The PDK used here is ASAP7 with modified .lib files: the timing, capacitance and power values were changed, while the .lef, .gds and wire RC files are unchanged. All results below are for the modified .lib, and differ from what the original PDK gives.

$ cat src/rtl/sub_pkg.sv
// Shared constants for the pipelined subtractor.
// Default operand width and the derived slice width.
package sub_pkg;

    localparam int N_DEF = 16;

    function automatic int slice_w(input int n);
        return n / 2;
    endfunction

    localparam int SLICE_W = slice_w(N_DEF);

endpackage

$ cat src/rtl/sub_slice.sv
// Combinational W-bit subtract slice with borrow in/out.
// diff = x - y - bi; bo is set on unsigned underflow.
module sub_slice #(
    parameter int W = 8
) (
    input  logic [W-1:0] x,
    input  logic [W-1:0] y,
    input  logic         bi,
    output logic [W-1:0] diff,
    output logic         bo
);

    logic [W:0] t;

    assign t    = {1'b0, x} - {1'b0, y} - {{W{1'b0}}, bi};
    assign diff = t[W-1:0];
    assign bo   = t[W];

endmodule

$ cat src/rtl/sub16_pipe.sv
// Two-stage valid/ready subtractor: lower slice in stage 1,
// upper slice plus flags in stage 2.
module sub16_pipe
    import sub_pkg::*;
#(
    parameter int N = N_DEF
) (
    input  logic         clk,
    input  logic         rst,
    input  logic [N-1:0] a,
    input  logic [N-1:0] b,
    input  logic         bin,
    input  logic         in_valid,
    output logic         in_ready,
    output logic [N-1:0] d,
    output logic         bout,
    output logic         ovf,
    output logic         out_valid,
    input  logic         out_ready
);

    localparam int H = slice_w(N);

    logic         s1_v;
    logic [H-1:0] s1_dlo;
    logic         s1_blo;
    logic [H-1:0] s1_ah;
    logic [H-1:0] s1_bh;

    logic [H-1:0] dlo;
    logic         blo;
    logic [H-1:0] dhi;
    logic         bhi;
    logic         ovf_n;
    logic         ld2;
    logic         acc;

    sub_slice #(.W(H)) u_lo (
        .x    (a[H-1:0]),
        .y    (b[H-1:0]),
        .bi   (bin),
        .diff (dlo),
        .bo   (blo)
    );

    sub_slice #(.W(H)) u_hi (
        .x    (s1_ah),
        .y    (s1_bh),
        .bi   (s1_blo),
        .diff (dhi),
        .bo   (bhi)
    );

    assign ld2      = s1_v && (!out_valid || out_ready);
    assign in_ready = !s1_v || ld2;
    assign acc      = in_valid && in_ready;

    // Overflow only when operand signs differ and result sign leaves a's.
    assign ovf_n = (s1_ah[H-1] != s1_bh[H-1]) && (dhi[H-1] != s1_ah[H-1]);

    always_ff @(posedge clk) begin
        if (rst) begin
            s1_v      <= 1'b0;
            out_valid <= 1'b0;
            d         <= '0;
            bout      <= 1'b0;
            ovf       <= 1'b0;
        end else begin
            if (acc) begin
                s1_v <= 1'b1;
            end else if (ld2) begin
                s1_v <= 1'b0;
            end
            if (ld2) begin
                out_valid <= 1'b1;
                d         <= {dhi, s1_dlo};
                bout      <= bhi;
                ovf       <= ovf_n;
            end else if (out_ready) begin
                out_valid <= 1'b0;
            end
        end
    end

    always_ff @(posedge clk) begin
        if (!rst && acc) begin
            s1_dlo <= dlo;
            s1_blo <= blo;
            s1_ah  <= a[N-1:H];
            s1_bh  <= b[N-1:H];
        end
    end

endmodule

$ cat config.mk
export PLATFORM = asap7
export DESIGN_NAME = sub16_pipe
export DESIGN_NICKNAME = d
export VERILOG_FILES = /design/src/rtl/sub_pkg.sv /design/src/rtl/sub_slice.sv /design/src/rtl/sub16_pipe.sv
export SDC_FILE = /design/constraint.sdc
export NUM_CORES = 1
export LEC_CHECK = 0
export BC_NLDM_LIB_FILES = /design/modified/asap7sc7p5t_AO_RVT_FF_nldm_211120.lib /design/modified/asap7sc7p5t_INVBUF_RVT_FF_nldm_220122.lib /design/modified/asap7sc7p5t_OA_RVT_FF_nldm_211120.lib /design/modified/asap7sc7p5t_SIMPLE_RVT_FF_nldm_211120.lib /design/modified/asap7sc7p5t_SEQ_RVT_FF_nldm_220123.lib
export BUFFER_PORTS_ARGS = -buffer_cell BUFx2_ASAP7_75t_R
export CELL_PAD_IN_SITES_DETAIL_PLACEMENT = 1
export CELL_PAD_IN_SITES_GLOBAL_PLACEMENT = 1
export CORE_ASPECT_RATIO = 1.5
export CORE_MARGIN = 2
export CORE_UTILIZATION = 43
export CORNER = BC
export CTS_CLUSTER_SIZE = 10
export DETAILED_ROUTE_END_ITERATION = 10
export PLACE_DENSITY = 0.88
export SLEW_MARGIN = 0
export SYNTH_ARGS = -nofsm -noshare
export SYNTH_HDL_FRONTEND = slang
export SYNTH_SLANG_ARGS = --single-unit
$ cat constraint.sdc
# times in ps, capacitances in fF
create_clock -name clk -period 360 [get_ports clk]
set_input_delay 54 -clock clk [delete_from_list [all_inputs] [get_ports clk]]
set_output_delay 54 -clock clk [all_outputs]
set_load 2 [all_outputs]
$ cat asap7_excerpts/config.mk
# Excerpt of asap7/config.mk
# A value set with ?= is a default, which the design's own settings replace.
export DONT_USE_CELLS          = *x1p*_ASAP7* *xp*_ASAP7*
export DONT_USE_CELLS          += SDF* ICG*
export PLACE_DENSITY ?= 0.60
export MIN_ROUTING_LAYER       ?= M2
export MIN_CLK_ROUTING_LAYER   ?= M4
export MAX_ROUTING_LAYER       ?= M7
$ cat asap7_excerpts/tech.lef
# Excerpt of asap7/lef/asap7_tech_1x_201209.lef
LAYER M1
  TYPE ROUTING ;
  DIRECTION VERTICAL ;
  PITCH 0.036 ;
  WIDTH 0.018 ;
END M1
LAYER M2
  TYPE ROUTING ;
  DIRECTION HORIZONTAL ;
  WIDTH 0.018 ;
  PITCH 0.045 0.036 ;
END M2
LAYER M3
  TYPE ROUTING ;
  DIRECTION VERTICAL ;
  PITCH 0.036 ;
  WIDTH 0.018 ;
END M3
LAYER M4
  TYPE ROUTING ;
  DIRECTION HORIZONTAL ;
  PITCH 0.048 ;
  WIDTH 0.024 ;
END M4
LAYER M5
  TYPE ROUTING ;
  DIRECTION VERTICAL ;
  PITCH 0.048 ;
  WIDTH 0.024 ;
END M5
LAYER M6
  TYPE ROUTING ;
  DIRECTION HORIZONTAL ;
  PITCH 0.064 ;
  WIDTH 0.032 ;
END M6
LAYER M7
  TYPE ROUTING ;
  DIRECTION VERTICAL ;
  PITCH 0.064 ;
  WIDTH 0.032 ;
  TYPE ROUTING ;
  DIRECTION VERTICAL ;
END M7
# Excerpt of asap7/lef/asap7sc7p5t_28_R_1x_220121a.lef
SITE asap7sc7p5t
  CLASS CORE ;
  SIZE 0.054 BY 0.270 ;
END asap7sc7p5t
$ cat asap7_excerpts/setRC.tcl
# Excerpt of asap7/setRC.tcl
# kohm/um and fF/um, for estimates until the routed wires are extracted.
set_layer_rc -layer M2 -resistance 4.62311E-02 -capacitance 1.84542E-01
set_layer_rc -layer M3 -resistance 3.63251E-02 -capacitance 1.53955E-01
set_layer_rc -layer M4 -resistance 2.03083E-02 -capacitance 1.89434E-01
set_layer_rc -layer M5 -resistance 1.93005E-02 -capacitance 1.71593E-01
set_layer_rc -layer M6 -resistance 1.18619E-02 -capacitance 1.76146E-01
set_layer_rc -layer M7 -resistance 1.25311E-02 -capacitance 1.47030E-01
set_wire_rc -signal -resistance 3.23151E-02 -capacitance 1.73323E-01
set_wire_rc -clock -resistance 5.13971E-02 -capacitance 1.44549E-01
$ cat asap7_excerpts/modified/cells.lib
/* modified .lib: these are not the original PDK's values */
/* Excerpt of the modified library that the flow read. Cells: for some kinds of gate, the type with
   the most total area after synthesis (run 1). It also covers part of the worst setup path after
   layout (run 1). Some of that path's arcs have their delay table, with only the index points near
   the path's slews and loads. Of an arc's conditions, only those that set its delay on the path are
   kept. The other tables are samples, cut to their first index points. Units and nominal
   conditions, the same in each file, are given once. Everything else is left out. */
/* /design/modified/asap7sc7p5t_AO_RVT_FF_nldm_211120.lib (modified) */
library (asap7sc7p5t_AO_RVT_FF_nldm_211120) {
  delay_model : table_lookup;
  capacitive_load_unit (1,ff);
  leakage_power_unit : "1pW";
  time_unit : "1ps";
  voltage_unit : "1V";
  nom_voltage : 0.77;
  lu_table_template (delay_template_7x7_x1) {
    variable_1 : input_net_transition;
    variable_2 : total_output_net_capacitance;
  }
  power_lut_template (power_template_7x7_x1) {
    variable_1 : input_transition_time;
    variable_2 : total_output_net_capacitance;
  }
  cell (AO21x1_ASAP7_75t_R) {
    area : 0.08748;
    leakage_power () {
      value : 72.1733;
    }
    pin (Y) {
      direction : output;
      function : "(A1 * A2) + (B)";
      max_capacitance : 46.08;
      internal_power () {
        related_pin : "B";
        when : "(!A1 * !A2)";
        rise_power (power_template_7x7_x1) {
          index_1 ("5, 10");
          index_2 ("0.72, 1.44, 2.88");
          values ( \
            "0.0884397, 0.0926003, 0.0962085", \
            "0.0841932, 0.0876168, 0.0913514" \
          );
        }
      }
    }
    pin (A1) {
      direction : input;
      capacitance : 0.527007;
    }
    pin (A2) {
      direction : input;
      capacitance : 0.539047;
    }
    pin (B) {
      direction : input;
      capacitance : 0.539294;
    }
  }
  cell (AO221x2_ASAP7_75t_R) {
    area : 0.16038;
    pin (Y) {
      direction : output;
      function : "(A1 * A2) + (B1 * B2) + (C)";
      max_capacitance : 92.16;
      timing () {
        related_pin : "B2";
        timing_sense : positive_unate;
        timing_type : combinational;
        when : "(A1 * !A2 * B1 * !C)";
        cell_fall (delay_template_7x7_x1) {
          index_1 ("5, 10");
          index_2 ("1.44, 2.88, 5.76");
          values ( \
            "24.4295, 27.3985, 32.1994", \
            "25.6667, 28.6507, 33.4512" \
          );
        }
      }
    }
    pin (A1) {
      direction : input;
      capacitance : 0.445352;
    }
    pin (A2) {
      direction : input;
      capacitance : 0.416015;
    }
    pin (B1) {
      direction : input;
      capacitance : 0.485035;
    }
    pin (B2) {
      direction : input;
      capacitance : 0.456561;
    }
    pin (C) {
      direction : input;
      capacitance : 0.453898;
    }
  }
}
/* /design/modified/asap7sc7p5t_INVBUF_RVT_FF_nldm_220122.lib (modified) */
library (asap7sc7p5t_INVBUF_RVT_FF_nldm_211120) {
  lu_table_template (delay_template_7x7_x1) {
    variable_1 : input_net_transition;
    variable_2 : total_output_net_capacitance;
  }
  cell (BUFx2_ASAP7_75t_R) {
    area : 0.0729;
    leakage_power () {
      value : 97.416;
    }
    pin (Y) {
      direction : output;
      function : "A";
      max_capacitance : 92.16;
      timing () {
        related_pin : "A";
        timing_sense : positive_unate;
        timing_type : combinational;
        cell_rise (delay_template_7x7_x1) {
          index_1 ("5, 10, 20");
          index_2 ("1.44, 2.88, 5.76");
          values ( \
            "15.0146, 17.7206, 22.5189", \
            "16.8187, 19.5178, 24.319", \
            "20.016, 22.6982, 27.4873" \
          );
        }
      }
    }
    pin (A) {
      direction : input;
      capacitance : 0.663598;
    }
  }
  cell (INVx1_ASAP7_75t_R) {
    area : 0.04374;
    leakage_power () {
      value : 28.0499;
    }
    pin (Y) {
      direction : output;
      function : "!A";
      max_capacitance : 46.08;
      timing () {
        related_pin : "A";
        timing_sense : negative_unate;
        timing_type : combinational;
        cell_rise (delay_template_7x7_x1) {
          index_1 ("5, 10");
          index_2 ("0.72, 1.44");
          values ( \
            "6.02323, 8.31348", \
            "7.73729, 10.2637" \
          );
        }
      }
    }
    pin (A) {
      direction : input;
      capacitance : 0.765762;
    }
  }
}
/* /design/modified/asap7sc7p5t_OA_RVT_FF_nldm_211120.lib (modified) */
library (asap7sc7p5t_OA_RVT_FF_nldm_211120) {
  lu_table_template (delay_template_7x7_x1) {
    variable_1 : input_net_transition;
    variable_2 : total_output_net_capacitance;
  }
  cell (OA211x2_ASAP7_75t_R) {
    area : 0.11664;
    leakage_power () {
      value : 105.475;
    }
    pin (Y) {
      direction : output;
      function : "(A1 * B * C) + (A2 * B * C)";
      max_capacitance : 92.16;
      timing () {
        related_pin : "A2";
        timing_sense : positive_unate;
        timing_type : combinational;
        cell_fall (delay_template_7x7_x1) {
          index_1 ("10, 20, 40, 80");
          index_2 ("1.44, 2.88");
          values ( \
            "30.3892, 33.9832", \
            "34.3355, 37.93", \
            "41.6087, 45.1737", \
            "52.4664, 56.2499" \
          );
        }
      }
    }
    pin (A1) {
      direction : input;
      capacitance : 0.492461;
    }
    pin (A2) {
      direction : input;
      capacitance : 0.519081;
    }
    pin (B) {
      direction : input;
      capacitance : 0.397685;
    }
    pin (C) {
      direction : input;
      capacitance : 0.407008;
    }
  }
}
/* /design/modified/asap7sc7p5t_SIMPLE_RVT_FF_nldm_211120.lib (modified) */
library (asap7sc7p5t_SIMPLE_RVT_FF_nldm_250407) {
  lu_table_template (delay_template_7x7) {
    variable_1 : input_net_transition;
    variable_2 : total_output_net_capacitance;
  }
  power_lut_template (power_template_7x7) {
    variable_1 : input_transition_time;
    variable_2 : total_output_net_capacitance;
  }
  cell (AND2x2_ASAP7_75t_R) {
    area : 0.08748;
    cell_leakage_power : 157.19;
    leakage_power () {
      value : 157.19;
    }
    pin (Y) {
      direction : output;
      function : "(A * B)";
      max_capacitance : 92.16;
      timing () {
        related_pin : "A";
        timing_sense : positive_unate;
        timing_type : combinational;
        cell_rise (delay_template_7x7) {
          index_1 ("5, 10, 20");
          index_2 ("1.44, 2.88");
          values ( \
            "14.8064, 17.3417", \
            "15.7947, 18.3276", \
            "17.5584, 20.1048" \
          );
        }
      }
    }
    pin (A) {
      direction : input;
      capacitance : 0.503319;
    }
    pin (B) {
      direction : input;
      capacitance : 0.51354;
    }
  }
  cell (FAx1_ASAP7_75t_R) {
    area : 0.20412;
    cell_leakage_power : 238.505;
    leakage_power () {
      value : 238.505;
    }
    pin (CON) {
      direction : output;
      function : "(!A * !B) + (!A * !CI) + (!B * !CI)";
      max_capacitance : 46.08;
      timing () {
        related_pin : "A";
        timing_sense : negative_unate;
        timing_type : combinational;
        cell_rise (delay_template_7x7) {
          index_1 ("5, 10, 20");
          index_2 ("0.72, 1.44");
          values ( \
            "10.956, 13.9043", \
            "12.0123, 14.9705", \
            "13.9447, 16.9028" \
          );
        }
      }
    }
    pin (SN) {
      direction : output;
      function : "(A * B * !CI) + (A * !B * CI) + (!A * B * CI) + (!A * !B * !CI)";
      max_capacitance : 46.08;
    }
    pin (A) {
      direction : input;
      capacitance : 2.4928;
    }
    pin (B) {
      direction : input;
      capacitance : 2.73522;
    }
    pin (CI) {
      direction : input;
      capacitance : 2.01457;
    }
  }
  cell (NAND2x1_ASAP7_75t_R) {
    area : 0.08748;
    cell_leakage_power : 62.0694;
    leakage_power () {
      value : 62.0694;
    }
    pin (Y) {
      direction : output;
      function : "(!A) + (!B)";
      max_capacitance : 46.08;
      timing () {
        related_pin : "A";
        timing_sense : negative_unate;
        timing_type : combinational;
        cell_rise (delay_template_7x7) {
          index_1 ("5, 10, 20");
          index_2 ("0.72, 1.44");
          values ( \
            "6.5917, 8.29362", \
            "7.98488, 9.69697", \
            "10.4502, 12.4873" \
          );
        }
      }
    }
    pin (A) {
      direction : input;
      capacitance : 1.17609;
    }
    pin (B) {
      direction : input;
      capacitance : 1.1778;
    }
  }
  cell (NOR2x1_ASAP7_75t_R) {
    area : 0.08748;
    cell_leakage_power : 52.2951;
    leakage_power () {
      value : 52.2951;
    }
    pin (Y) {
      direction : output;
      function : "(!A * !B)";
      max_capacitance : 46.08;
      timing () {
        related_pin : "A";
        timing_sense : negative_unate;
        timing_type : combinational;
        cell_rise (delay_template_7x7) {
          index_1 ("5, 10");
          index_2 ("0.72, 1.44, 2.88");
          values ( \
            "7.2763, 9.30214, 13.2644", \
            "8.58328, 10.6738, 14.6559" \
          );
        }
      }
    }
    pin (A) {
      direction : input;
      capacitance : 1.34001;
    }
    pin (B) {
      direction : input;
      capacitance : 1.35815;
    }
  }
  cell (OR3x1_ASAP7_75t_R) {
    area : 0.08748;
    cell_leakage_power : 74.9909;
    leakage_power () {
      value : 74.9909;
    }
    pin (Y) {
      direction : output;
      function : "(A) + (B) + (C)";
      max_capacitance : 46.08;
    }
    pin (A) {
      direction : input;
      capacitance : 0.738675;
    }
    pin (B) {
      direction : input;
      capacitance : 0.692901;
    }
    pin (C) {
      direction : input;
      capacitance : 0.730283;
    }
  }
  cell (OR5x1_ASAP7_75t_R) {
    area : 0.11664;
    pin (Y) {
      direction : output;
      function : "(A) + (B) + (C) + (D) + (E)";
      max_capacitance : 46.08;
      timing () {
        related_pin : "E";
        timing_sense : positive_unate;
        timing_type : combinational;
        cell_fall (delay_template_7x7) {
          index_1 ("40, 80, 160");
          index_2 ("0.72, 1.44, 2.88");
          values ( \
            "47.7523, 51.9559, 58.7679", \
            "51.7259, 56.0607, 63.0771", \
            "57.3725, 61.8969, 69.1301" \
          );
        }
      }
    }
    pin (A) {
      direction : input;
      capacitance : 0.641094;
    }
    pin (B) {
      direction : input;
      capacitance : 0.5904;
    }
    pin (C) {
      direction : input;
      capacitance : 0.588136;
    }
    pin (D) {
      direction : input;
      capacitance : 0.588594;
    }
    pin (E) {
      direction : input;
      capacitance : 0.634663;
    }
  }
  cell (XNOR2x1_ASAP7_75t_R) {
    area : 0.17496;
    pin (Y) {
      direction : output;
      function : "(A * B) + (!A * !B)";
      max_capacitance : 46.08;
      timing () {
        related_pin : "B";
        timing_sense : positive_unate;
        timing_type : combinational;
        when : "A";
        cell_fall (delay_template_7x7) {
          index_1 ("20, 40, 80, 160");
          index_2 ("2.88, 5.76");
          values ( \
            "29.715, 37.6555", \
            "35.4901, 43.4758", \
            "43.5611, 51.5383", \
            "54.964, 63.0546" \
          );
        }
      }
    }
    pin (A) {
      direction : input;
      capacitance : 2.18559;
    }
    pin (B) {
      direction : input;
      capacitance : 2.20901;
    }
  }
  cell (XNOR2x2_ASAP7_75t_R) {
    area : 0.16038;
    cell_leakage_power : 186.782;
    leakage_power () {
      value : 186.782;
    }
    pin (Y) {
      direction : output;
      function : "(A * B) + (!A * !B)";
      max_capacitance : 92.16;
      internal_power () {
        related_pin : "B";
        rise_power (power_template_7x7) {
          index_1 ("5, 10");
          index_2 ("1.44, 2.88, 5.76");
          values ( \
            "1.35814, 1.37957, 1.39776", \
            "1.34516, 1.36531, 1.38461" \
          );
        }
      }
    }
    pin (A) {
      direction : input;
      capacitance : 1.40691;
    }
    pin (B) {
      direction : input;
      capacitance : 1.31864;
    }
  }
}
/* /design/modified/asap7sc7p5t_SEQ_RVT_FF_nldm_220123.lib (modified) */
library (asap7sc7p5t_SEQ_RVT_FF_nldm_220123) {
  lu_table_template (delay_template_7x7) {
    variable_1 : input_net_transition;
    variable_2 : total_output_net_capacitance;
  }
  power_lut_template (passive_power_template_7x1) {
    variable_1 : input_transition_time;
  }
  cell (DFFHQNx1_ASAP7_75t_R) {
    area : 0.2916;
    leakage_power () {
      value : 156.726;
    }
    pin (QN) {
      direction : output;
      function : "IQN";
      max_capacitance : 46.08;
      timing () {
        related_pin : "CLK";
        timing_sense : non_unate;
        timing_type : rising_edge;
        cell_fall (delay_template_7x7) {
          index_1 ("10, 20, 40");
          index_2 ("5.76, 11.52");
          values ( \
            "44.1609, 56.7094", \
            "46.4668, 59.041", \
            "49.7985, 62.3639" \
          );
        }
      }
    }
    pin (CLK) {
      direction : input;
      capacitance : 0.662953;
      internal_power () {
        when : "(!D * !QN)";
        fall_power (passive_power_template_7x1) {
          index_1 ("5, 10");
          values ( \
            "0.861327, 0.854374" \
          );
        }
      }
    }
    pin (D) {
      direction : input;
      capacitance : 0.789114;
    }
    ff (IQN,IQNN) {
      clocked_on : "CLK";
      next_state : "!D";
    }
  }
}
Results with the modified .lib:
After elaboration in Yosys (flattened, before gate mapping)
Cells that the tools add are included.
- add/sub/neg operators: 4
- equal/unequal tests: 2
- reduce and logical (&&, ||, !) cells: 11
- mux-type cells: 4
- operator list (kind ; count):
    8-bit by 8-bit subtractor with 9-bit output ; 2
    9-bit by 1-bit subtractor with 9-bit output ; 2
    1-bit logical AND ; 4
    1-bit 2-to-1 mux ; 4
    2-bit nonzero test ; 2
    1-bit zero test ; 3
    1-bit logical OR ; 2
    1-bit inequality test ; 2
- logic and storage cells: 30
- bits in registers: 45
- output and inout port bits: 20
- bits of input ports: 37

Longest topological paths before layout
Gate-level depths: netlist (run 1).
- word-level depth: 6
- mapped depth: 10
- mapped depth without buffers: 10

Modules after synthesis
From an unflattened synthesis (run 1), not the netlist that was laid out.
- cells, all modules: 291
- area, all modules: 36.683 µm²
- modules (own cells, without submodules) (module ; instances ; sequential area each (µm²) ; area an instance (µm²) ; cells each):
    sub16_pipe ; 1 ; 13.122 ; 26.740 ; 203
    sub_slice ; 2 ; 0.000 ; 4.972 ; 44

Worst setup path after synthesis (run 1)
Ideal clock, no wire load.
- path kind: input -> register
- start: input port a[0]
- end: register s1_dlo[7]
- stages: 10
- buffers on the path: 0
- slack: 76.9 ps
- arrival: 273.4 ps
- data required time: 350.3 ps
- cell sequence: INVx1 FAx1 INVx1 FAx1 INVx1 MAJx2 OA211x2 OA21x2 OR4x1 OA211x2
- cells in the longest elaborated chain, start to end: 2
- RTL lines (item ; line ; text):
    start, declared ; sub16_pipe.sv:10 ; input logic [N-1:0] a,
    8-bit by 8-bit subtractor with 9-bit output ; sub_slice.sv:15 ; assign t = {1'b0, x} - {1'b0, y} - {{W{1'b0}}, bi};
    9-bit by 1-bit subtractor with 9-bit output ; sub_slice.sv:15 ;
    end signal, assigned ; sub16_pipe.sv:87 ; s1_dlo <= dlo;
    end, declared ; sub16_pipe.sv:25 ; logic [H-1:0] s1_dlo;
Every way passes these cells.
A chain may end at the register's enable or synchronous reset.

Final worst setup path (run 1)
- start: register s1_ah[6]
- end: register ovf
- cells in the longest elaborated chain, start to end: 4
- RTL lines (item ; line ; text):
    start, declared ; sub16_pipe.sv:27 ; logic [H-1:0] s1_ah;
    start signal, assigned ; sub16_pipe.sv:89 ; s1_ah <= a[N-1:H];
    8-bit by 8-bit subtractor with 9-bit output ; sub_slice.sv:15 ;
    9-bit by 1-bit subtractor with 9-bit output ; sub_slice.sv:15 ;
    1-bit inequality test ; sub16_pipe.sv:59 ; assign ovf_n = (s1_ah[H-1] != s1_bh[H-1]) && (dhi[H-1] != s1_ah[H-1]);
    1-bit logical AND ; sub16_pipe.sv:59 ;
    end signal, assigned ; sub16_pipe.sv:78 ; ovf <= ovf_n;
    end, declared ; sub16_pipe.sv:17 ; output logic ovf,
Every way passes these cells.

Use of the excerpt's cells after synthesis (run 1)
- instances and area (cell type ; count ; total area (µm²)):
    DFFHQNx1 ; 45 ; 13.122
    XNOR2x2 ; 22 ; 3.528
    AO21x1 ; 29 ; 2.537
    INVx1 ; 49 ; 2.143
    OA211x2 ; 18 ; 2.100
    AND2x2 ; 21 ; 1.837
    NAND2x1 ; 18 ; 1.575
    NOR2x1 ; 11 ; 0.962
    FAx1 ; 4 ; 0.816
    BUFx2 ; 9 ; 0.656
    OR3x1 ; 7 ; 0.612
    OR5x1 ; 5 ; 0.583
    XNOR2x1 ; 1 ; 0.175
    AO221x2 ; 1 ; 0.160
    other types (21) ; 51 ; 6.138
    total ; 291 ; 36.946

Cell delays on the worst setup path of the routed design (run 1)
With extracted wires. A load is pins plus wire; the timer also models wire resistance, so a delay can differ from the table's value at that load.
- path kind: register -> register
- clock arrival at the launching flip-flop: 53.2 ps
- arcs (cell type ; arc ; transitions ; input wire delay (ps) ; slew at the input (ps) ; fanout ; load capacitance (fF) ; arc delay (ps)):
    DFFHQNx1 ; CLK->QN ; rise->fall ; 0.0 ; 26.4 ; 6 ; 8.23 ; 52.3
    XNOR2x1 ; B->Y ; fall->fall ; 1.1 ; 45.0 ; 5 ; 4.61 ; 41.1
    OR5x1 ; E->Y ; fall->fall ; 0.4 ; 41.3 ; 1 ; 0.52 ; 46.7
    OA211x2 ; C->Y ; fall->fall ; 0.0 ; 13.5 ; 4 ; 3.38 ; 43.0
    OA211x2 ; A2->Y ; fall->fall ; 0.7 ; 21.3 ; 2 ; 1.54 ; 35.0
    AO22x2 ; B2->Y ; fall->fall ; 0.1 ; 14.6 ; 2 ; 1.28 ; 20.9
    AO221x2 ; B2->Y ; fall->fall ; 0.1 ; 8.0 ; 1 ; 0.86 ; 24.0
- arrival: 318.8 ps
- data required time: 412.2 ps
- slack: 93.5 ps

Results with the modified .lib:
==> results.md, run 1 <==
* Most used standard cell by instance count after synthesis: INVx1
* Most frequent cells after synthesis: INVx1 (49), DFFHQNx1 (45), AO21x1 (29)
* Fraction of layout cells with a size suffix above 1 at 45.4%
* Number of resized instances in the post-cts repair step at 0
* Number of buffers inserted to repair setup after CTS at 0
* Syn-to-layout area delta at 18.0%
* PnR Total Power at 0.636 mW
* Count of pins on the block boundary at 57
* Worst setup margin at 93.5 ps
* Unrepaired setup endpoints after global routing: no
* Final slew viol count at 0
* Overall die height at 15.4 um
* Crit start category: flip-flop
* Post-CTS Hold Fix Bufs at 0
* Worst-Margin Slew at 103 ps
* Peak per-stage delay on the critical path at 52 ps
* Quantity of I/O buffers inserted on ports at 56
* Setup TNS after final layout at 0 ps
* Most used cell along the critical path: OA211x2
* GRT Resource Usage Total at 5.12%
* Vias at 2527
* Antenna diodes at 0
* Floorplan die width at 11.6 um
* Clock Skew at 3.73 ps
* Category of the worst setup path capture point: flip-flop
* Count of H-tree levels built during CTS at 2
* Number of iterations in the first detailed-routing pass at 4
* Clock Root Buffer: BUFx4
* Min cycle time layout at 267 ps
* Cell Int Power at 0.433 mW
* Amount of wire on M4 after detailed routing at 71 um
* Routed M2 length at 246 um
* Number of antenna-violating nets in the routed design at 0
* Biggest area contributors in the synthesized netlist: DFFHQNx1 (36%), XNOR2x2 (9.6%), AO21x1 (6.9%)
* Setup-violating endpoint count in the final report at 0
* Sequential share of the synthesized area at 35.5%
* Sum of buffers and inverters on the critical path at 0
* Data arrival at the endpoint of the critical path at 319 ps
* Worst ir drop on vdd at 3.41 mV
* Number of buffers inserted during clock tree synthesis at 5
* Async set-or-reset flop fraction in the synthesized netlist at 0%
* Gp weighted congestion at 0.552
* HPWL after detailed placement at 603 um
* Dominant register cell in the synthesized netlist: DFFHQNx1
* Part of the power in the clock network at 18.7%
* Register share of total power at 45.8%
* Clk sink count at 45
* Via count normalized by instance count at 5.88
* Maximum number of pins on one net before global-route repair at 22
* Achievable clock frequency at 3.75 GHz
* TritonCTS clock tree: built
* Top-area cell type share of the netlist area at 35.5%
* Die footprint at 178 um2
* Setup CP Type: reg -> reg
* Hold Vio Cnt, Final at 0
* Wire length of the first global-routing pass at 1180 um
* Number of distinct library cells after synthesis at 35
* Result of the run: completed
* # DRC at 0
* Leakage Power at 30.0 nW
* Worst path top cell family by delay: compound AO/OA/AOI/OAI gates
* Number of max-capacitance violations reported at 0
* Wirelength, routed at 737 um
* Number of standard-cell rows in the floorplan at 41
* Worst Hold Class: in -> reg
* CP required at 412 ps
* Post-synthesis register bit count at 45
* Maximum clock insertion buffer count at 2
* Switch share at 32.0%
* Combinational cell fraction of total power at 35.5%
* Clock network latency to the later pin of the worst-skew pair at 53 ps
* Cell Chain, Critical Path: XNOR2x1 -> OR5x1 -> OA211x2 -> OA211x2 -> AO22x2 -> AO221x2
* Synth Area per Inst at 0.127 um2
* Vias in the first global route at 2600
* Share of the clock period used by the worst path at 74.0%
* Routed wire length on M3 at 373 um
* Initial Util at 44.5%
* Net total in the final layout at 388
* Core region area at 83.1 um2
* Cell type of the slowest stage on the worst timing path: DFFHQNx1
* Worst setup slack after placement at 53.5 ps
* Critical Path Fanout Max at 6
* Total standard cell area after synthesis at 36.9 um2
* Switching power at 0.204 mW
* Count of yosys warnings during synthesis at 1
* Cell taking the most area after synthesis: DFFHQNx1
* Violation count after the first detailed-route iteration at 53
* Relative max-transition margin at 67.9%
* Post-Syn Nets at 332
* Total congestion overflow at 0
* Routed length per placed instance at 1.71 um
* Pwr dens at 14600 nW/um2
* Post-Syn Instances at 291
* Clk pin slew, worst setup/hold paths at 26 ps
final timing paths:
kind	start	endpoint	slack [ps]	cells after the start
setup reg to reg	s1_ah[6]$_DFFE_PP_	ovf$_SDFFE_PP0P_	93	6
setup / recovery	s1_ah[6]$_DFFE_PP_	ovf$_SDFFE_PP0P_	93	6
hold / removal	a[14]	s1_ah[6]$_DFFE_PP_	16	2
hold reg to reg	s1_dlo[6]$_DFFE_PP_	s1_dlo[6]$_DFFE_PP_	33	1
cells in the final DEF (no fill, tap or decap), drive strengths merged, types with 2 or more instances in the layout:
cell type  instances
OR4                2
NAND3              2
OA211             18
OR3                7
NAND2             18
INV               51
OR2                3
AND2              21
AND3               4
AND4               2
AO21              30
AO32               2
OR5                5
NOR2              11
FA                 4
AO221              3
DFFHQN            45
MAJ                3
XOR2               3
OAI21              2
BUF               67
AOI21              2
XNOR2             23
OA21              14
area by class of cell:
class | count | area (um2)
Fill cell | 601 | 39.5
Multi-Input combinational cell | 185 | 20.7
Sequential cell | 45 | 13.1
Timing Repair Buffer | 60 | 4.43
Tap cell | 82 | 2.39
Inverter | 50 | 2.20
Clock buffer | 7 | 0.700
Clock inverter | 1 | 0.0875
worst register-to-register path, stage by stage (launching register included):
cell and delay, ps:
DFFHQNx1 52, XNOR2x1 42, OR5x1 47, OA211x2 43
OA211x2 36, AO22x2 21, AO221x2 24
cell families after synthesis:
kind of cell / synth area share (%)
xor+xnor: 11.3
buf+inv: 8.52
fa+ha+maj: 3.28
simple gates: 18.7
flops: 35.5
compound gates: 22.7
metrics by stage:
stage / util, % / hold slack (ps) / instances / cell area [um2]
2_1_floorplan: - / 31.2 / 291 / 36.9
3_3_place_gp: 51.5 / 31.8 / 422 / 42.8
3_5_place_dp: 51.5 / 32.1 / 422 / 42.8
4_1_cts: 52.5 / 15.3 / 430 / 43.6
5_1_grt: 52.5 / 13.5 / 430 / 43.6
6_report: 52.5 / 16.3 / 430 / 43.6
registers in the layout, summed over array words and instances (netlist names):
signal and flops:
s1_blo 1, out_valid 1, s1_v 1, s1_bh 8, ovf 1, d 16
bout 1, s1_dlo 8, s1_ah 8
metal layers:
metal	part of all wire [%]	track usage (%)
M5	6.2	2.62
M3	51	11.3
M6	0	0
M4	9.6	2.92
M7	0	0
M2	33	8.23
power groups by stage:
stage	Clock, mW	Combinational [mW]	Sequential (mW)
final	0.119	0.226	0.291
after global routing	0.125	0.237	0.293
after CTS	0.121	0.228	0.292
after detailed placement	0	0.227	0.300
after global placement	0	0.224	0.300
after floorplan	0	0.197	0.297
Power figures use the tool's default switching activity.
==> run 2: changes to the inputs <==
--- a/config.mk
+++ b/config.mk
@@ -11,11 +11,11 @@
 export CELL_PAD_IN_SITES_GLOBAL_PLACEMENT = 1
 export CORE_ASPECT_RATIO = 1.5
 export CORE_MARGIN = 2
-export CORE_UTILIZATION = 43
+export CORE_UTILIZATION = 39
 export CORNER = BC
 export CTS_CLUSTER_SIZE = 10
 export DETAILED_ROUTE_END_ITERATION = 10
-export PLACE_DENSITY = 0.88
+export PLACE_DENSITY = 0.84
 export SLEW_MARGIN = 0
 export SYNTH_ARGS = -nofsm -noshare
 export SYNTH_HDL_FRONTEND = slang
==> constraint.sdc (replaced) <==
# times in ps, capacitances in fF
create_clock -name clk -period 220 [get_ports clk]
set_input_delay 33 -clock clk [delete_from_list [all_inputs] [get_ports clk]]
set_output_delay 33 -clock clk [all_outputs]
set_load 2 [all_outputs]
Results with the modified .lib:
==> results.md, run 2 (synthesis gave the netlist of run 1 again) <==
* Fraction of layout cells with a size suffix above 1 at 51.1% (was 45.4%)
* Hold Vio Cnt, Final at 0 (unchanged)
* Die footprint at 190 um2 (was 178 um2)
* HPWL after detailed placement at 675 um (was 603 um)
* Placement-stage cell area at 45.3 um2 (was 42.8 um2)
* Max FFs per register at 16 (unchanged)
* Overall die height at 15.9 um (was 15.4 um)
* Failing checks: negative setup slack
* Net total in the final layout at 416 (was 388)
* Share of the clock period used by the worst path at 107% (was 74.0%)
* CP required at 274 ps (was 412 ps)
* Final-layout worst hold slack at 1.77 ps (was 16.3 ps)
* Worst Hold Class: in -> reg (unchanged)
* Violation count after the first detailed-route iteration at 109 (was 53)
* Maximum number of pins on one net before global-route repair at 23 (was 22)
* Relative max-transition margin at 84.4% (was 67.9%)
* Worst setup margin at -14.4 ps (was 93.5 ps)
* Maximum clock insertion buffer count at 2 (unchanged)
* # DRC at 0 (unchanged)
* Gp weighted congestion at 0.562 (was 0.552)
* Launch instance of the worst min-delay path: rst (was a[14])
* Number of max-capacitance violations reported at 0 (unchanged)
* Final design utilization at 50.8% (was 52.5%)
* Via count normalized by instance count at 5.77 (was 5.88)
* Crit start category: flip-flop (unchanged)
* Clock Root Buffer: BUFx4 (unchanged)
* Clock network latency to the later pin of the worst-skew pair at 55 ps (was 53 ps)
* Category of the worst setup path capture point: flip-flop (unchanged)
* Worst-Margin Slew at 50.0 ps (was 103 ps)
* Number of standard-cell rows in the floorplan at 43 (was 41)
* Launching element of the worst setup path: s1_bh[6]$_DFFE_PP_ (was s1_ah[6]$_DFFE_PP_)
* Leading cell type in the layout, fill and taps excluded: BUFx2 (unchanged)
* Total congestion overflow at 0 (unchanged)
* Clk sink count at 45 (unchanged)
* Leakage Power at 32.6 nW (was 30.0 nW)
* Achievable clock frequency at 4.27 GHz (was 3.75 GHz)
* Setup slack of the worst register-to-register path at -14 ps (was 93 ps)
* Final instance area at 46.5 um2 (was 43.6 um2)
* Final slew viol count at 0 (unchanged)
* Quantity of I/O buffers inserted on ports at 56 (unchanged)
* Initial Util at 40.4% (was 44.5%)
* Vias at 2664 (was 2527)
* Register name with the most flops: d (unchanged)
* Most used cells in the layout excluding fill and tap cells: BUFx2 (60), INVx1 (46), DFFHQNx1 (43) (was BUFx2 (57), INVx1 (49), DFFHQNx1 (45))
* Min cycle time layout at 234 ps (was 267 ps)
* Pwr dens at 23700 nW/um2 (was 14600 nW/um2)
* Vias in the first global route at 2720 (was 2600)
* Syn-to-layout area delta at 25.8% (was 18.0%)
* Endpoint, Worst Hold: bout$_SDFFE_PP0P_ (was s1_ah[6]$_DFFE_PP_)
* Result of the run: finished with violations (was completed)
* Worst ir drop on vdd at 6.75 mV (was 3.41 mV)
* Data arrival at the endpoint of the critical path at 289 ps (was 319 ps)
* TritonCTS clock tree: built (unchanged)
* Core region area at 91.5 um2 (was 83.1 um2)
* Clock Skew at 3.70 ps (was 3.73 ps)
* Endpoint of the lowest-slack register-to-register path: ovf$_SDFFE_PP0P_ (unchanged)
* Count of pins on the block boundary at 57 (unchanged)
* Antenna diodes at 0 (unchanged)
* Number of iterations in the first detailed-routing pass at 4 (unchanged)
* Setup-violating endpoint count in the final report at 4 (was 0)
* GRT Resource Usage Total at 5.23% (was 5.12%)
* Number of buffers inserted during clock tree synthesis at 5 (unchanged)
* Wirelength, routed at 796 um (was 737 um)
* Source of the worst register-to-register timing path: s1_bh[6]$_DFFE_PP_ (was s1_ah[6]$_DFFE_PP_)
* Critical Path Fanout Max at 4 (was 6)
* Worst reg-to-reg path cell count at 6 (unchanged)
* Number of antenna-violating nets in the routed design at 0 (unchanged)
* Routed length per placed instance at 1.72 um (was 1.71 um)
* Unrepaired setup endpoints after global routing: yes (was no)
* Count of H-tree levels built during CTS at 2 (unchanged)
* Floorplan die width at 11.9 um (was 11.6 um)
* Clk pin slew, worst setup/hold paths at 28 ps (was 26 ps)
* Setup CP Type: reg -> reg (unchanged)
* Hold-critical path depth at 3 (was 2)
* Wire length of the first global-routing pass at 1260 um (was 1180 um)
-- run 2: worst max-delay path, cell delays in order (launching register included) --
cell      delay (ps)
DFFHQNx2          45
XNOR2x1           29
OR5x1             39
OA211x2           41
OA211x2           33
AO22x2            21
AO221x2           24
-- run 2: per-stage QoR --
stage	setup slack, ps	instances	setup TNS, ps	power [mW]
3_5_place_dp	-52.9	449	-223	0.910
5_1_grt	-18.6	462	-80.5	1.13
6_report	-14.4	462	-38.5	1.10
2_1_floorplan	-32.9	291	-100	0.808
3_3_place_gp	-50.7	449	-198	0.901
4_1_cts	-19.2	461	-48.3	1.10
-- run 2: how the worst max path moves through the flow --
stage               slack [ps]                   to
global placement           -51  s1_dlo[7]$_DFFE_PP_
global route               -19     ovf$_SDFFE_PP0P_
floorplan                  -33  s1_dlo[7]$_DFFE_PP_
finish                     -14     ovf$_SDFFE_PP0P_
detailed placement         -53  s1_dlo[7]$_DFFE_PP_
CTS                        -19     ovf$_SDFFE_PP0P_
-- run 2: metal layers --
metal  track usage [%]  wire length (um)  up-vias
M4                2.45                74       35
M2                8.56               251     1394
M5                2.50                45        2
M7                   0                 0        -
M3                11.8               424      111
M6                   0                 0        2
M1                   -                 -     1120
-- run 2: area by class of cell --
class                           instances  area, um2
Sequential cell                        45       13.2
Timing Repair Buffer                   88       7.00
Clock inverter                          2      0.190
Multi-Input combinational cell        185       20.7
Fill cell                             659       45.0
Inverter                               50       2.33
Tap cell                               86       2.51
Clock buffer                            6      0.627
-- run 2: what timing repair did --
action / 4_1_cts / 5_1_grt
resized for setup: 1 / 2
setup endpoints to repair: 5 / 7
hold endpoints to repair: 4 / 0
pin swaps: 8 / 11
setup buffers: 0 / 1
hold buffers: 4 / 0
-- run 2: power breakdown --
part	leakage, nW	switching [mW]	total, mW	internal [mW]
registers	7.44	0.0392	0.476	0.437
clock network	0.650	0.133	0.203	0.0697
logic	24.5	0.188	0.424	0.236
total	32.6	0.360	1.10	0.742
==> run 3: changes to the inputs <==
--- a/config.mk
+++ b/config.mk
@@ -11,11 +11,11 @@
 export CELL_PAD_IN_SITES_GLOBAL_PLACEMENT = 1
 export CORE_ASPECT_RATIO = 1.5
 export CORE_MARGIN = 2
-export CORE_UTILIZATION = 39
+export CORE_UTILIZATION = 30
 export CORNER = BC
 export CTS_CLUSTER_SIZE = 10
 export DETAILED_ROUTE_END_ITERATION = 10
-export PLACE_DENSITY = 0.84
+export PLACE_DENSITY = 0.7
 export SLEW_MARGIN = 0
 export SYNTH_ARGS = -nofsm -noshare
 export SYNTH_HDL_FRONTEND = slang
Results with the modified .lib:
==> results.md, run 3 (synthesis gave the netlist of run 1 again) <==
* Final-layout worst hold slack at 2.15 ps (was 1.77 ps)
* Peak per-stage delay on the critical path at 45 ps (about the same)
* Min cycle time layout at 234 ps (about the same)
* Result of the run: finished with violations (unchanged)
* Antenna diodes at 0 (unchanged)
* PnR Total Power at 1.09 mW (was 1.10 mW)
* Max FFs per register at 16 (unchanged)
* Pwr dens at 23400 nW/um2 (was 23700 nW/um2)
* Worst reg-to-reg path cell count at 6 (unchanged)
* Routed length per placed instance at 1.60 um (was 1.72 um)
* Setup slack of the worst register-to-register path at -14 ps (about the same)
* Clock Root Buffer: BUFx4 (unchanged)
* Failing checks: negative setup slack (unchanged)
* Number of buffers inserted during clock tree synthesis at 5 (unchanged)
* TritonCTS clock tree: built (unchanged)
* # placed instances at 458 (was 449)
* Net total in the final layout at 413 (was 416)
* Maximum number of pins on one net before global-route repair at 20 (was 23)
* Data arrival at the endpoint of the critical path at 287 ps (was 289 ps)
* Hold Vio Cnt, Final at 0 (unchanged)
* Most used cells in the layout excluding fill and tap cells: BUFx2 (60), INVx1 (46), DFFHQNx1 (43) (unchanged)
* Cell Chain, Critical Path: XOR2x2 -> OR5x1 -> OA211x2 -> OA211x2 -> AO22x2 -> AO221x2 (was XNOR2x1 -> OR5x1 -> OA211x2 -> OA211x2 -> AO22x2 -> AO221x2)
* Placement-stage cell area at 45.2 um2 (was 45.3 um2)
* Number of antenna-violating nets in the routed design at 0 (unchanged)
* HPWL after detailed placement at 650 um (was 675 um)
* Clk pin slew, worst setup/hold paths at 30 ps (was 28 ps)
* Via count normalized by instance count at 5.55 (was 5.77)
* Worst ir drop on vdd at 4.45 mV (was 6.75 mV)
* Gp weighted congestion at 0.544 (was 0.562)
* Crit. path cell count at 6 (unchanged)
* Worst-Margin Slew at 49.7 ps (was 50.0 ps)
* Number of iterations in the first detailed-routing pass at 2 (was 4)
* Count of pins on the block boundary at 57 (unchanged)
* Worst setup margin at -13.7 ps (was -14.4 ps)
* Critical Path Fanout Max at 4 (unchanged)
* Count of H-tree levels built during CTS at 2 (unchanged)
* Category of the worst setup path capture point: flip-flop (unchanged)
* Syn-to-layout area delta at 26.3% (was 25.8%)
* Crit start category: flip-flop (unchanged)
* Overall die height at 17.6 um (was 15.9 um)
* Capture point of the worst path: ovf$_SDFFE_PP0P_ (unchanged)
* Wirelength, routed at 755 um (was 796 um)
* Violation count after the first detailed-route iteration at 72 (was 109)
* Launching element of the worst setup path: s1_ah[6]$_DFFE_PP_ (was s1_bh[6]$_DFFE_PP_)
* Quantity of I/O buffers inserted on ports at 56 (unchanged)
* Unrepaired setup endpoints after global routing: yes (unchanged)
* Leakage Power at 32.2 nW (was 32.6 nW)
* Clock network latency to the later pin of the worst-skew pair at 55 ps (about the same)
* Most used cell along the critical path: OA211x2 (unchanged)
* Relative max-transition margin at 84.5% (was 84.4%)
* Final instance area at 46.7 um2 (was 46.5 um2)
* Worst path top cell family by delay: compound AO/OA/AOI/OAI gates (unchanged)
* Endpoint of the lowest-slack register-to-register path: ovf$_SDFFE_PP0P_ (unchanged)
* Number of max-capacitance violations reported at 0 (unchanged)
* Highest metal layer used by the detailed router: M5
* Clock Skew at 4.50 ps (was 3.70 ps)
* Initial Util at 31.2% (was 40.4%)
* Routed M2 length at 264 um (was 251 um)
* Setup-violating endpoint count in the final report at 5 (was 4)
* Final slew viol count at 0 (unchanged)
* Setup CP Type: reg -> reg (unchanged)
* Vias at 2613 (was 2664)
* Source of the worst register-to-register timing path: s1_ah[6]$_DFFE_PP_ (was s1_bh[6]$_DFFE_PP_)
* Wire length of the first global-routing pass at 1210 um (was 1260 um)
* CP required at 273 ps (was 274 ps)
* Floorplan die width at 13.1 um (was 11.9 um)
* Routed wire length on M3 at 380 um (was 424 um)
* Worst Hold Class: in -> reg (unchanged)
* Clk sink count at 45 (unchanged)
* # DRC at 0 (unchanged)
* Maximum clock insertion buffer count at 2 (unchanged)
* Share of the clock period used by the worst path at 106% (was 107%)
* Amount of wire on M4 after detailed routing at 65 um (was 74 um)
* Leading cell type in the layout, fill and taps excluded: BUFx2 (unchanged)
* Total congestion overflow at 0 (unchanged)
* Die footprint at 230 um2 (was 190 um2)
* Post-Layout Cell Count at 471 (was 462)
* Fraction of layout cells with a size suffix above 1 at 50.7% (was 51.1%)
* Achievable clock frequency at 4.28 GHz (was 4.27 GHz)
* Vias in the first global route at 2597 (was 2720)
* Sum of buffers and inverters on the critical path at 0 (unchanged)
* Core region area at 119 um2 (was 91.5 um2)
* Register name with the most flops: d (unchanged)
* Cell type of the slowest stage on the worst timing path: DFFHQNx2 (unchanged)
* GRT Resource Usage Total at 4.10% (was 5.23%)
* Final design utilization at 39.4% (was 50.8%)
* Number of standard-cell rows in the floorplan at 49 (was 43)
==> run 3: worst min path at each step <==
stage	from	end	slack (ps)	cells past startpoint
6_report	bin	s1_dlo[0]$_DFFE_PP_	2	3
5_1_grt	bin	s1_dlo[0]$_DFFE_PP_	0.3	3
4_1_cts	bin	s1_dlo[0]$_DFFE_PP_	2	3
3_5_place_dp	s1_dlo[6]$_DFFE_PP_	s1_dlo[6]$_DFFE_PP_	32	1
3_3_place_gp	s1_dlo[6]$_DFFE_PP_	s1_dlo[6]$_DFFE_PP_	32	1
2_1_floorplan	s1_dlo[6]$_DFFE_PP_	s1_dlo[6]$_DFFE_PP_	31	1
==> run 3: report_power, final <==
| part | internal, mW | leakage [nW] | switching (mW) | total [mW] |
|---|---|---|---|---|
| logic | 0.230 | 24.1 | 0.184 | 0.414 |
| clock network | 0.0639 | 0.624 | 0.137 | 0.201 |
| registers | 0.437 | 7.44 | 0.0377 | 0.475 |
| total | 0.731 | 32.2 | 0.359 | 1.09 |
==> run 3: tightest hold or removal path, cell delays in order <==
cell and delay [ps]:
BUFx2 14, FAx1 7, AO21x1 15
==> run 3: timing repair <==
item                                   4_1_cts  5_1_grt
setup buffers                                1        0
pin swaps                                   14        5
hold buffers                                 4        0
endpoints found under the hold margin        4        0
gates resized for setup                      1        2
cloned                                       0        0
setup endpoints to repair                    6        7
==> run 3: per-stage QoR <==
step	setup TNS, ps	worst slack [ps]
detailed placement	-220	-51.5
finish	-35.6	-13.7
global placement	-208	-50.7
CTS	-52.9	-17.9
global route	-84.9	-19.0
floorplan	-100	-32.9
==> run 3: layout make-up <==
cell class	count	area [um2]
clock buffers	5	0.510
repair buffers	85	6.62
flip-flops and latches	45	13.2
well taps	98	2.86
fillers	775	71.9
inverters	50	2.33
clock inverters	3	0.510
multi-input cells	185	20.7
==> run 3: per-layer routing <==
metal / up-vias / track usage, %
M3: 84 / 8.79
M5: 0 / 1.90
M2: 1376 / 7.37
M1: 1115 / -
M4: 38 / 1.82
M7: - / 0
M6: 0 / 0
